<file path="config.mk">
export PLATFORM = ihp-sg13g2
export DESIGN_NAME = alu_arbiter
export DESIGN_NICKNAME = d
export VERILOG_FILES = /design/src/rtl/alu_arbiter.sv
export SDC_FILE = /design/constraint.sdc
export NUM_CORES = 1
export LEC_CHECK = 0
export ABC_AREA = 1
export BUFFER_PORTS_ARGS = -buffer_cell sg13g2_buf_2
export CORE_MARGIN = 22
export CORE_UTILIZATION = 47
export CTS_BUF_LIST = sg13g2_buf_2 sg13g2_buf_4 sg13g2_buf_8
export DETAILED_ROUTE_END_ITERATION = 8
export GPL_ROUTABILITY_DRIVEN = 0
export PLACE_DENSITY_LB_ADDON = 0.08
export SLEW_MARGIN = 20
export SYNTH_ARGS = -nofsm -noshare
export SYNTH_HDL_FRONTEND = slang
export SYNTH_SLANG_ARGS = --single-unit
export TNS_END_PERCENT = 5
</file>
<file path="constraint.sdc">
create_clock -name CLK -period 4.1 [get_ports CLK]
set_clock_uncertainty 0.15 [all_clocks]
set_input_delay 0.82 -clock CLK [delete_from_list [all_inputs] [get_ports CLK]]
set_output_delay 0.82 -clock CLK [all_outputs]
set_load 0.005 [all_outputs]
</file>
<file path="src/rtl/alu_arbiter.sv">
// Two-requester front end for a shared, purely combinational ALU.
// A requester is granted in IDLE. Its operation is held in local registers
// for one EXEC cycle. The ALU outputs are then captured and presented as a
// response until the consumer accepts it.

package alu_arbiter_pkg;

   // Operation codes understood by the shared ALU.
   // ALU_SLL must stay at zero because it is the reset value of alu_op.
   typedef enum logic [2:0] {
      ALU_SLL = 3'd0,
      ALU_SRL = 3'd1,
      ALU_SRA = 3'd2,
      ALU_ADD = 3'd3,
      ALU_SUB = 3'd4,
      ALU_AND = 3'd5,
      ALU_OR  = 3'd6,
      ALU_XOR = 3'd7
   } aluop_t;

endpackage

module alu_arbiter
   import alu_arbiter_pkg::*;
#(
   parameter int DW = 32,
   parameter int CW = 16
) (
   input  logic          CLK,
   input  logic          RST,

   input  logic [1:0]    req_valid,
   output logic [1:0]    req_ready,
   input  aluop_t        req_op0,
   input  aluop_t        req_op1,
   input  logic [DW-1:0] req_a0,
   input  logic [DW-1:0] req_a1,
   input  logic [DW-1:0] req_b0,
   input  logic [DW-1:0] req_b1,

   output logic          resp_valid,
   input  logic          resp_ready,
   output logic          resp_id,
   output logic [DW-1:0] resp_result,
   output logic          resp_neg,
   output logic          resp_ovf,
   output logic          resp_zero,

   output aluop_t        alu_op,
   output logic [DW-1:0] alu_a,
   output logic [DW-1:0] alu_b,
   input  logic [DW-1:0] alu_result,
   input  logic          alu_neg,
   input  logic          alu_ovf,
   input  logic          alu_zero,

   output logic          busy,
   output logic [CW-1:0] op_count
);

   typedef enum logic [1:0] {
      IDLE = 2'd0,
      EXEC = 2'd1,
      RESP = 2'd2
   } state_t;

   state_t        state;
   state_t        state_next;

   // Index of the requester served most recently.
   // It resets to 1 so that requester 0 wins the first tie.
   logic          rr_last;

   logic          grant_idx;
   logic [1:0]    req_ready_c;
   logic          accept;
   logic          resp_fire;

   aluop_t        hold_op;
   logic [DW-1:0] hold_a;
   logic [DW-1:0] hold_b;
   logic          hold_id;

   logic          resp_id_q;
   logic [DW-1:0] resp_result_q;
   logic          resp_neg_q;
   logic          resp_ovf_q;
   logic          resp_zero_q;
   logic [CW-1:0] op_count_q;

   // Pick the requester to grant.
   // A lone requester always wins. On a tie, the one not served last wins.
   always_comb begin
      grant_idx = 1'b0;
      case (req_valid)
         2'b01:   grant_idx = 1'b0;
         2'b10:   grant_idx = 1'b1;
         2'b11:   grant_idx = ~rr_last;
         default: grant_idx = 1'b0;
      endcase
   end

   // Next-state logic plus the handshake strobes derived from the current state.
   always_comb begin
      state_next  = state;
      req_ready_c = 2'b00;
      accept      = 1'b0;
      resp_fire   = 1'b0;
      case (state)
         IDLE: begin
            if (req_valid != 2'b00) begin
               req_ready_c = grant_idx ? 2'b10 : 2'b01;
               accept      = 1'b1;
               state_next  = EXEC;
            end
         end
         EXEC: begin
            state_next = RESP;
         end
         RESP: begin
            if (resp_ready) begin
               resp_fire  = 1'b1;
               state_next = IDLE;
            end
         end
         default: begin
            state_next = IDLE;
         end
      endcase
   end

   // State register.
   // Reset drops any operation in flight without producing a response.
   always_ff @(posedge CLK or posedge RST) begin
      if (RST) begin
         state <= IDLE;
      end else begin
         state <= state_next;
      end
   end

   // Latch the granted requester's operation.
   // After this point, changes on the request inputs cannot disturb the ALU.
   always_ff @(posedge CLK or posedge RST) begin
      if (RST) begin
         hold_op <= ALU_SLL;
         hold_a  <= '0;
         hold_b  <= '0;
         hold_id <= 1'b0;
      end else if (accept) begin
         hold_op <= grant_idx ? req_op1 : req_op0;
         hold_a  <= grant_idx ? req_a1  : req_a0;
         hold_b  <= grant_idx ? req_b1  : req_b0;
         hold_id <= grant_idx;
      end
   end

   // Capture the ALU outputs at the end of the execute cycle.
   // The response then stays frozen while the consumer stalls.
   always_ff @(posedge CLK or posedge RST) begin
      if (RST) begin
         resp_id_q     <= 1'b0;
         resp_result_q <= '0;
         resp_neg_q    <= 1'b0;
         resp_ovf_q    <= 1'b0;
         resp_zero_q   <= 1'b0;
      end else if (state == EXEC) begin
         resp_id_q     <= hold_id;
         resp_result_q <= alu_result;
         resp_neg_q    <= alu_neg;
         resp_ovf_q    <= alu_ovf;
         resp_zero_q   <= alu_zero;
      end
   end

   // On each completed response handshake, remember who was served
   // and bump the completed-operation counter (it wraps naturally).
   always_ff @(posedge CLK or posedge RST) begin
      if (RST) begin
         rr_last    <= 1'b1;
         op_count_q <= '0;
      end else if (resp_fire) begin
         rr_last    <= resp_id_q;
         op_count_q <= op_count_q + CW'(1);
      end
   end

   // req_ready is combinational from req_valid, so it is forced low
   // explicitly while reset is held.
   assign req_ready   = RST ? 2'b00 : req_ready_c;

   assign resp_valid  = (state == RESP);
   assign busy        = (state != IDLE);

   assign resp_id     = resp_id_q;
   assign resp_result = resp_result_q;
   assign resp_neg    = resp_neg_q;
   assign resp_ovf    = resp_ovf_q;
   assign resp_zero   = resp_zero_q;
   assign op_count    = op_count_q;

   assign alu_op      = hold_op;
   assign alu_a       = hold_a;
   assign alu_b       = hold_b;

endmodule
</file>
==> results of run 1 <==
[critical path, cell delays in order]
cell     delay (ps)
buf_2            60
o21ai_1         280
nor2_1          120
inv_1           190
nor2_1           70
buf_2            90
[logic make-up (layout without fill, tap and decap cells)]
| group | count (synthesis) | in the layout | synth area share |
|---|---|---|---|
| AO/OA/AOI/OAI | 40 | 40 | 0.0408 |
| XOR/XNOR | 8 | 8 | 0.0122 |
| buffers and inverters | 63 | 439 | 0.0426 |
| flip-flops | 123 | 123 | 0.632 |
| multiplexers | 35 | 35 | 0.0666 |
| AND/OR/NAND/NOR | 248 | 248 | 0.206 |
[state kept, by name (all words and copies together) (netlist names), 2 cells and up]
signal       flops
state            2
alu_b           32
alu_a           32
resp_result     32
op_count        16
alu_op           3
[power by group]
group	switching, mW	internal [mW]
logic	0.623	0.658
registers	0.199	2.40
clock network	0.399	0.875
[how the worst max path moves through the flow]
stage | end | slack, ps | cells past startpoint
global route | req_ready[0] | 1430 | 6
floorplan | alu_a[0]$_DFFE_PP0P_ | 820 | 1
global placement | req_ready[0] | 1560 | 6
CTS | req_ready[0] | 1500 | 6
finish | req_ready[0] | 1500 | 6
detailed placement | req_ready[0] | 1500 | 6
[per-layer routing]
metal / share of wire / wire length (um) / GRT usage / vias to the layer above
Metal1: - / - / - / 2540
Metal2: 0.54 / 14100 / 0.258 / 2148
Metal3: 0.45 / 11700 / 0.159 / 79
Metal4: 0.016 / 430 / 0 / 2
Metal5: 0.00019 / 5 / 0 / -
[metrics by stage]
step	util	total power [mW]	setup slack, ps	std cells	instance area (um2)
after floorplan	-	3.19	817	517	9540
after global placement	0.624	3.87	1560	839	12400
after detailed placement	0.624	3.90	1500	839	12400
after CTS	0.684	5.19	1500	893	13600
after global routing	0.684	5.41	1430	893	13600
final	0.684	5.15	1500	893	13600
[Yosys cell counts]
cell,instances
nand2_1,166
dfrbpq_1,123
nand3_1,55
mux2_1,35
inv_1,34
buf_1,27
o21ai_1,20
a22oi_1,15
nor2_1,12
xnor2_1,7
a21oi_1,5
nand4_1,4
nor2b_1,4
nor3_2,4
and2_1,1
buf_4,1
inv_4,1
nor2_2,1
nor3_1,1
xor2_1,1
[cell type report]
class,instances,area (um2)
timing repair buffer,350,3080
sequential,123,6030
multi-input combinational,331,3110
inverter,35,196
fill,970,6280
clock inverter,5,27.2
clock buffer,49,1160
[cells in the final DEF, fill, tap and decap left out]
cell type  synthesis  layout
buf_2              0     296
nand2_1          166     166
dfrbpq_1         123     123
nand3_1           55      55
buf_1             27      54
buf_8              0      49
inv_1             34      39
mux2_1            35      35
o21ai_1           20      20
a22oi_1           15      15
nor2_1            12      12
xnor2_1            7       7
a21oi_1            5       5
nor3_2             4       4
nand4_1            4       4
nor2b_1            4       4
inv_4              1       1
nor2_2             1       1
nor3_1             1       1
and2_1             1       1
xor2_1             1       1
==> reports/results.ini, run 1 <==
[outcome]
outcome = finished, violations left
violations = max-fanout violations

[detailed_routing]
vias = 4769
vias_per_cell = 5.34
drt_wl_total_um = 26300
drcViolationCount = 0
antenna_left = 0
firstDrtPassIters = 4
drt-initial-drc-count = 256
routedWlPerCell_um = 29.5

[timing]
timing.hold.ws_ps = 144
worstMarginPinSlew_ps = 327
rsz0062_at_grt = no
drv_fanout = 1
setup_tns_ps = 0
period_minus_slack_ps = 2600
setup_violations = 0
clock.fmax_mhz = 385
fin_crit_sh = 0.634
drv_slew = 0
hold_viol = 0
maxSlewHeadroom = 0.869

[grt]
antenna_found_initial = 0
grt_pass1_vias = 5223
grt_use_total = 0.101
overflow = 0
grt_pass1_wl_um = 38300
grt_start_max_net_pins = 17

[logic_synthesis]
syn_area_per_cell_um2 = 18.4
ys_warn_count = 1
synth_top_area_frac = 0.632
yosys.area.top_type = dfrbpq_1
synth_nets = 691
synth_cells = 517
synthTopCellsByArea = dfrbpq_1 63%, nand2_1 13%, mux2_1 6.7%
synth_area_um2 = 9540
ys_seq_area_frac = 0.632
yosys_register_bits = 123
synth.distinct_cells = 20

[die]
taps = 0
die_w_um = 186
die_y_um = 186
core_um2 = 19900
num_rows = 37
start_util = 0.480
die-area_um2 = 34800
ios = 297

[critical_path]
path_class = in2out
reg2reg_to = alu_a[20]$_DFFE_PP0P_
critPathLaunch = req_valid[0]
cp-start-kind = input pin
reg2regPathDepth = 10
reg2reg_from = state[0]$_DFFE_PP0P_
r2r_slack_ps = 2060
critPathCaptureType = output port
arrival_ps = 1630
path_max_fanout = 8
required_ps = 3130

[place]
port-buffer-count = 296
dp_hpwl_um = 21800

[final_layout]
nets = 1064
n_antenna_cell = 0
syn2layout_area_growth_pct = 42.5
drive_gt1_frac = 0.393

[flow_run]
maxCapViolations = 0

[clock_network]
post_cts_resized = 0
clk_pin_slew_worst_paths_ps = 20
cts_made_buffers = 49
h-tree-depth = 5
holdBufCountCts = 0
cts_root_buf = buf_8
clk_latency_ps = 300
cts_setup_buffers = 0
cts_sinks = 123
cts_tree = done
cts.path.max_buffers = 3

[power]
vdd_drop_max_mv = 6.28
leakage_nw = 495
power_density_nw_per_um2 = 379

[hold_path]
hold_path.startpoint = op_count[8]$_DFFE_PP0P_
holdPathEnd = op_count[8]$_DFFE_PP0P_
hold_class = reg2reg
whs_path_depth = 1

(Power assumes the default switching activity.)
==> run 2: changes to the inputs <==
==> constraint.sdc (replaced) <==
create_clock -name CLK -period 2.6 [get_ports CLK]
set_clock_uncertainty 0.15 [all_clocks]
set_input_delay 0.52 -clock CLK [delete_from_list [all_inputs] [get_ports CLK]]
set_output_delay 0.52 -clock CLK [all_outputs]
set_load 0.005 [all_outputs]
==> run 2 against run 1 <==
The flow still finishes with violations (max-fanout violations). Global-route usage is 0.20 points higher. Register-to-register slack worse by 1400 ps. First-iteration DRC count is 22% lower. Utilization hardly changed. Cell count is 0.11% lower. Die area stayed put. Critical endpoint unchanged. Highest routed layer unchanged.
==> reports/results.ini, run 2 (synthesized netlist as in run 1, its figures left out) <==
[outcome]
outcome = finished, violations left
violations = max-fanout violations

[timing]
maxSlewHeadroom = 0.880
setup_tns_ps = 0
rsz0062_at_grt = no
clock.fmax_mhz = 463
drv_slew = 0
worstMarginPinSlew_ps = 302
hold_viol = 0
setup_violations = 0
fin_crit_sh = 0.831
period_minus_slack_ps = 2160
drv_fanout = 1

[critical_path]
required_ps = 1930
critPathCaptureType = output port
arrival_ps = 1490
cp-start-kind = flop
path_max_fanout = 8
path_class = reg2out
path_cells = nor2_1 -> o21ai_1 -> nor2_1 -> inv_1 -> nor2_1 -> buf_2
crit_slowest_cell = dfrbpq_1
max_stage_delay_ps = 210
cpMostUsedCell = nor2_1

[flow_run]
maxCapViolations = 0

[detailed_routing]
vias = 4824
firstDrtPassIters = 5
drt-initial-drc-count = 199
drcViolationCount = 0
antenna_left = 0
drt_wl_total_um = 26900
vias_per_cell = 5.41
routedWlPerCell_um = 30.2

[final_layout]
final_util = 0.684
nets = 1063
n_antenna_cell = 0
nFillCells = 967
regArea_um2 = 6030
syn2layout_area_growth_pct = 42.4
multi_input_area_um2 = 3110
drive_gt1_frac = 0.396
layout.cells.most_common_list = 297 x buf_2, 166 x nand2_1, 123 x dfrbpq_1
mostFrequentLayoutCell = buf_2

[clock_network]
h-tree-depth = 5
clk_pin_slew_worst_paths_ps = 20
cts_root_buf = buf_8
cts_made_buffers = 49
cts_sinks = 123
clk_latency_ps = 290
cts_tree = done
cts_setup_buffers = 0
holdBufCountCts = 0
post_cts_resized = 0
cts.path.max_buffers = 3

[die]
die-area_um2 = 34800
taps = 0
die_y_um = 186
die_w_um = 186
ios = 297
start_util = 0.480
num_rows = 37
core_um2 = 19900

[grt]
grt_pass1_wl_um = 38900
antenna_found_initial = 0
grt_use_total = 0.103
grt_pass1_vias = 5200
overflow = 0
grt_start_max_net_pins = 17

[power]
power.share.switching = 0.238
leakage_nw = 496
clkPwrFrac = 0.248
vdd_drop_max_mv = 22.7
netSwitchingPower_mw = 1.93
power_density_nw_per_um2 = 598
power_frac_seq = 0.503
p_comb_frac = 0.249
p_int_mw = 6.20
p_total_mw = 8.13

[place]
port-buffer-count = 296
dp_hpwl_um = 22300

[hold_path]
hold_class = reg2reg

[run 2: layout make-up]
type / instances / area share
sequential: 123 / 0.444
timing repair buffer: 349 / 0.226
multi-input combinational: 331 / 0.229
clock inverter: 5 / 0.00200
inverter: 35 / 0.0146
clock buffer: 49 / 0.0851
[run 2: per-stage QoR]
step           area (um2)  setup WS (ps)  hold WS, ps  std cells
2_1_floorplan        9540            643          119        517
3_3_place_gp        12400            610          142        838
3_5_place_dp        12400            525          143        838
4_1_cts             13600            403          149        892
5_1_grt             13600            222          167        892
6_report            13600            440          150        892
[run 2: routing by layer]
metal	GRT usage	up-vias	routed length [um]
Metal5	0.00133	-	85
Metal4	0.000791	6	422
Metal3	0.165	84	12300
Metal2	0.257	2194	14200
Metal1	-	2540	-
[run 2: final timing paths]
check | startpoint | endpoint | slack (ps) | depth (start not counted)
setup reg to reg | state[0]$_DFFE_PP0P_ | alu_op[2]$_DFFE_PP0P_ | 700 | 9
min in group asynchronous | RST | alu_b[3]$_DFFE_PP0P_ | 360 | 2
max in group asynchronous | RST | op_count[11]$_DFFE_PP0P_ | 1360 | 5
hold / removal | op_count[7]$_DFFE_PP0P_ | op_count[7]$_DFFE_PP0P_ | 150 | 2
hold reg to reg | op_count[7]$_DFFE_PP0P_ | op_count[7]$_DFFE_PP0P_ | 150 | 2
setup / recovery | state[0]$_DFFE_PP0P_ | req_ready[0] | 440 | 6
[run 2: power groups by stage]
stage | Clock [mW] | Sequential [mW] | Combinational [mW]
floorplan | 0 | 4.06 | 0.949
global placement | 0 | 4.09 | 2.01
detailed placement | 0 | 4.10 | 2.05
CTS | 2.04 | 4.09 | 2.05
global route | 2.13 | 4.15 | 2.24
finish | 2.02 | 4.09 | 2.02
[run 2: worst max-delay path: cells and delay by family, from the launching register on]
family,cells,cell delay [ps]
AND/OR/NAND/NOR,3,450
flip-flops,1,210
buffers and inverters,2,320
AO/OA/AOI/OAI,1,210
==> run 3: changes to the inputs <==
--- a/config.mk
+++ b/config.mk
@@ -8,7 +8,7 @@
 export ABC_AREA = 1
 export BUFFER_PORTS_ARGS = -buffer_cell sg13g2_buf_2
 export CORE_MARGIN = 22
-export CORE_UTILIZATION = 47
+export CORE_UTILIZATION = 43
 export CTS_BUF_LIST = sg13g2_buf_2 sg13g2_buf_4 sg13g2_buf_8
 export DETAILED_ROUTE_END_ITERATION = 8
 export GPL_ROUTABILITY_DRIVEN = 0
==> constraint.sdc (replaced) <==
create_clock -name CLK -period 1.8 [get_ports CLK]
set_clock_uncertainty 0.15 [all_clocks]
set_input_delay 0.36 -clock CLK [delete_from_list [all_inputs] [get_ports CLK]]
set_output_delay 0.36 -clock CLK [all_outputs]
set_load 0.005 [all_outputs]
==> run 3 against run 2 <==
Non-clock buffer count up 14. Worst setup slack worse by 340 ps. Hold slack worse by 85 ps. Total power up 45%. The run still ends with max-fanout violations unresolved.
==> reports/results.ini, run 3 (synthesized netlist as in run 1, its figures left out) <==
[outcome]
outcome = finished, violations left
violations = max-fanout violations

[detailed_routing]
wl_metal3_um = 12400
wl_metal2_um = 14300
vias = 4870
vias_per_cell = 5.38
antenna_left = 0
drt_wl_total_um = 27100
routedWlPerCell_um = 29.9
wl_metal4_um = 391
drt-initial-drc-count = 231
drcViolationCount = 0
firstDrtPassIters = 4

[clock_network]
h-tree-depth = 5
clk_pin_slew_worst_paths_ps = 30
cts_root_buf = buf_8
clk_latency_ps = 300
cts.path.max_buffers = 3
cts_sinks = 123
cts_setup_buffers = 0
cts_tree = done
holdBufCountCts = 0
cts_made_buffers = 49

[timing]
timing.hold.ws_ps = 64.2
maxSlewHeadroom = 0.897
worstMarginPinSlew_ps = 259
fin_crit_sh = 0.945
clock.fmax_mhz = 588
setup_tns_ps = 0
setup_violations = 0
drv_fanout = 1
hold_viol = 0
drv_slew = 0
rsz0062_at_grt = no
period_minus_slack_ps = 1700

[die]
taps = 0
die_y_um = 193
die_w_um = 193
ios = 297
num_rows = 39
core_um2 = 21900
die-area_um2 = 37200
start_util = 0.435

[grt]
grt_pass1_wl_um = 39000
overflow = 0
grt_use_total = 0.0966
antenna_found_initial = 0
grt_start_max_net_pins = 17
grt_pass1_vias = 5246

[final_layout]
syn2layout_area_growth_pct = 43.8
drive_gt1_frac = 0.395
final_util = 0.625
nets = 1077
layout.cells.most_common_list = 298 x buf_2, 166 x nand2_1, 123 x dfrbpq_1
mostFrequentLayoutCell = buf_2
n_antenna_cell = 0
fin_cells = 906

[place]
dp_hpwl_um = 22600
dp.cells = 852
port-buffer-count = 296

[power]
p_total_mw = 11.8
power_density_nw_per_um2 = 860
vdd_drop_max_mv = 21.2
leakage_nw = 614

[critical_path]
path_max_fanout = 4
cp-start-kind = flop
arrival_ps = 1190
required_ps = 1290
critPathCaptureType = output port
path_class = reg2out
reg2regPathDepth = 8

[hold_path]
whs_path_depth = 2
hold_class = in2reg

[flow_run]
maxCapViolations = 0

==> run 3: cell types whose count changed in the layout (fill, tap and decap cells not counted) <==
| cell | before | now |
|---|---|---|
| buf_4 | 0 | 1 |
| buf_1 | 52 | 63 |
| buf_8 | 49 | 50 |
| buf_2 | 297 | 298 |
| inv_2 | 1 | 2 |
| nor2_2 | 1 | 2 |
| nor2_1 | 12 | 11 |
| inv_1 | 38 | 37 |
==> run 3: worst paths after layout <==
| kind | startpoint | slack [ps] | endpoint |
|---|---|---|---|
| max in group asynchronous | RST | 770 | op_count[8]$_DFFE_PP0P_ |
| worst min-delay path | resp_ready | 60 | state[1]$_DFFE_PP0P_ |
| min in group asynchronous | RST | 210 | alu_b[9]$_DFFE_PP0P_ |
| worst max register to register | op_count[2]$_DFFE_PP0P_ | 220 | op_count[15]$_DFFE_PP0P_ |
| worst min register to register | op_count[8]$_DFFE_PP0P_ | 140 | op_count[8]$_DFFE_PP0P_ |
| worst max-delay path | state[0]$_DFFE_PP0P_ | 100 | req_ready[1] |
==> run 3: area by class of cell <==
type | instances | area, um2
clock buffer | 49 | 1160
sequential | 123 | 6030
clock inverter | 5 | 27.2
inverter | 35 | 200
multi-input combinational | 331 | 3110
timing repair buffer | 363 | 3200
fill | 1154 | 8220
==> run 3: per-stage QoR <==
stage | area (um2) | setup WS [ps]
finish | 13700 | 99.7
floorplan | 9540 | 3.15
global route | 13700 | 2.82
CTS | 13700 | 56.2
detailed placement | 12500 | 116
global placement | 12500 | 169
==> run 3: timing repair <==
action	CTS	global route
resized for setup	0	2
endpoints found under the hold margin	0	0
endpoints found under the setup margin	0	1
==> run 3: per-layer routing <==
| layer | track usage | vias to the layer above | share of wire |
|---|---|---|---|
| Metal4 | 0.00110 | 0 | 0.014 |
| Metal2 | 0.241 | 2234 | 0.53 |
| Metal1 | - | 2569 | - |
| Metal3 | 0.155 | 67 | 0.46 |
| Metal5 | 0 | - | 0 |
==> run 3: worst max-delay path: stages, from the launching register on <==
cell      delay [ps]
dfrbpq_1         220
nor2_1           120
inv_1             90
nor2_1           170
inv_1             90
nor2_1           100
buf_2            100
==> run 3: power breakdown <==
group	switching, mW	internal [mW]
sequential	0.430	5.46
clock	0.906	1.99
combinational	1.46	1.54
total	2.80	8.99
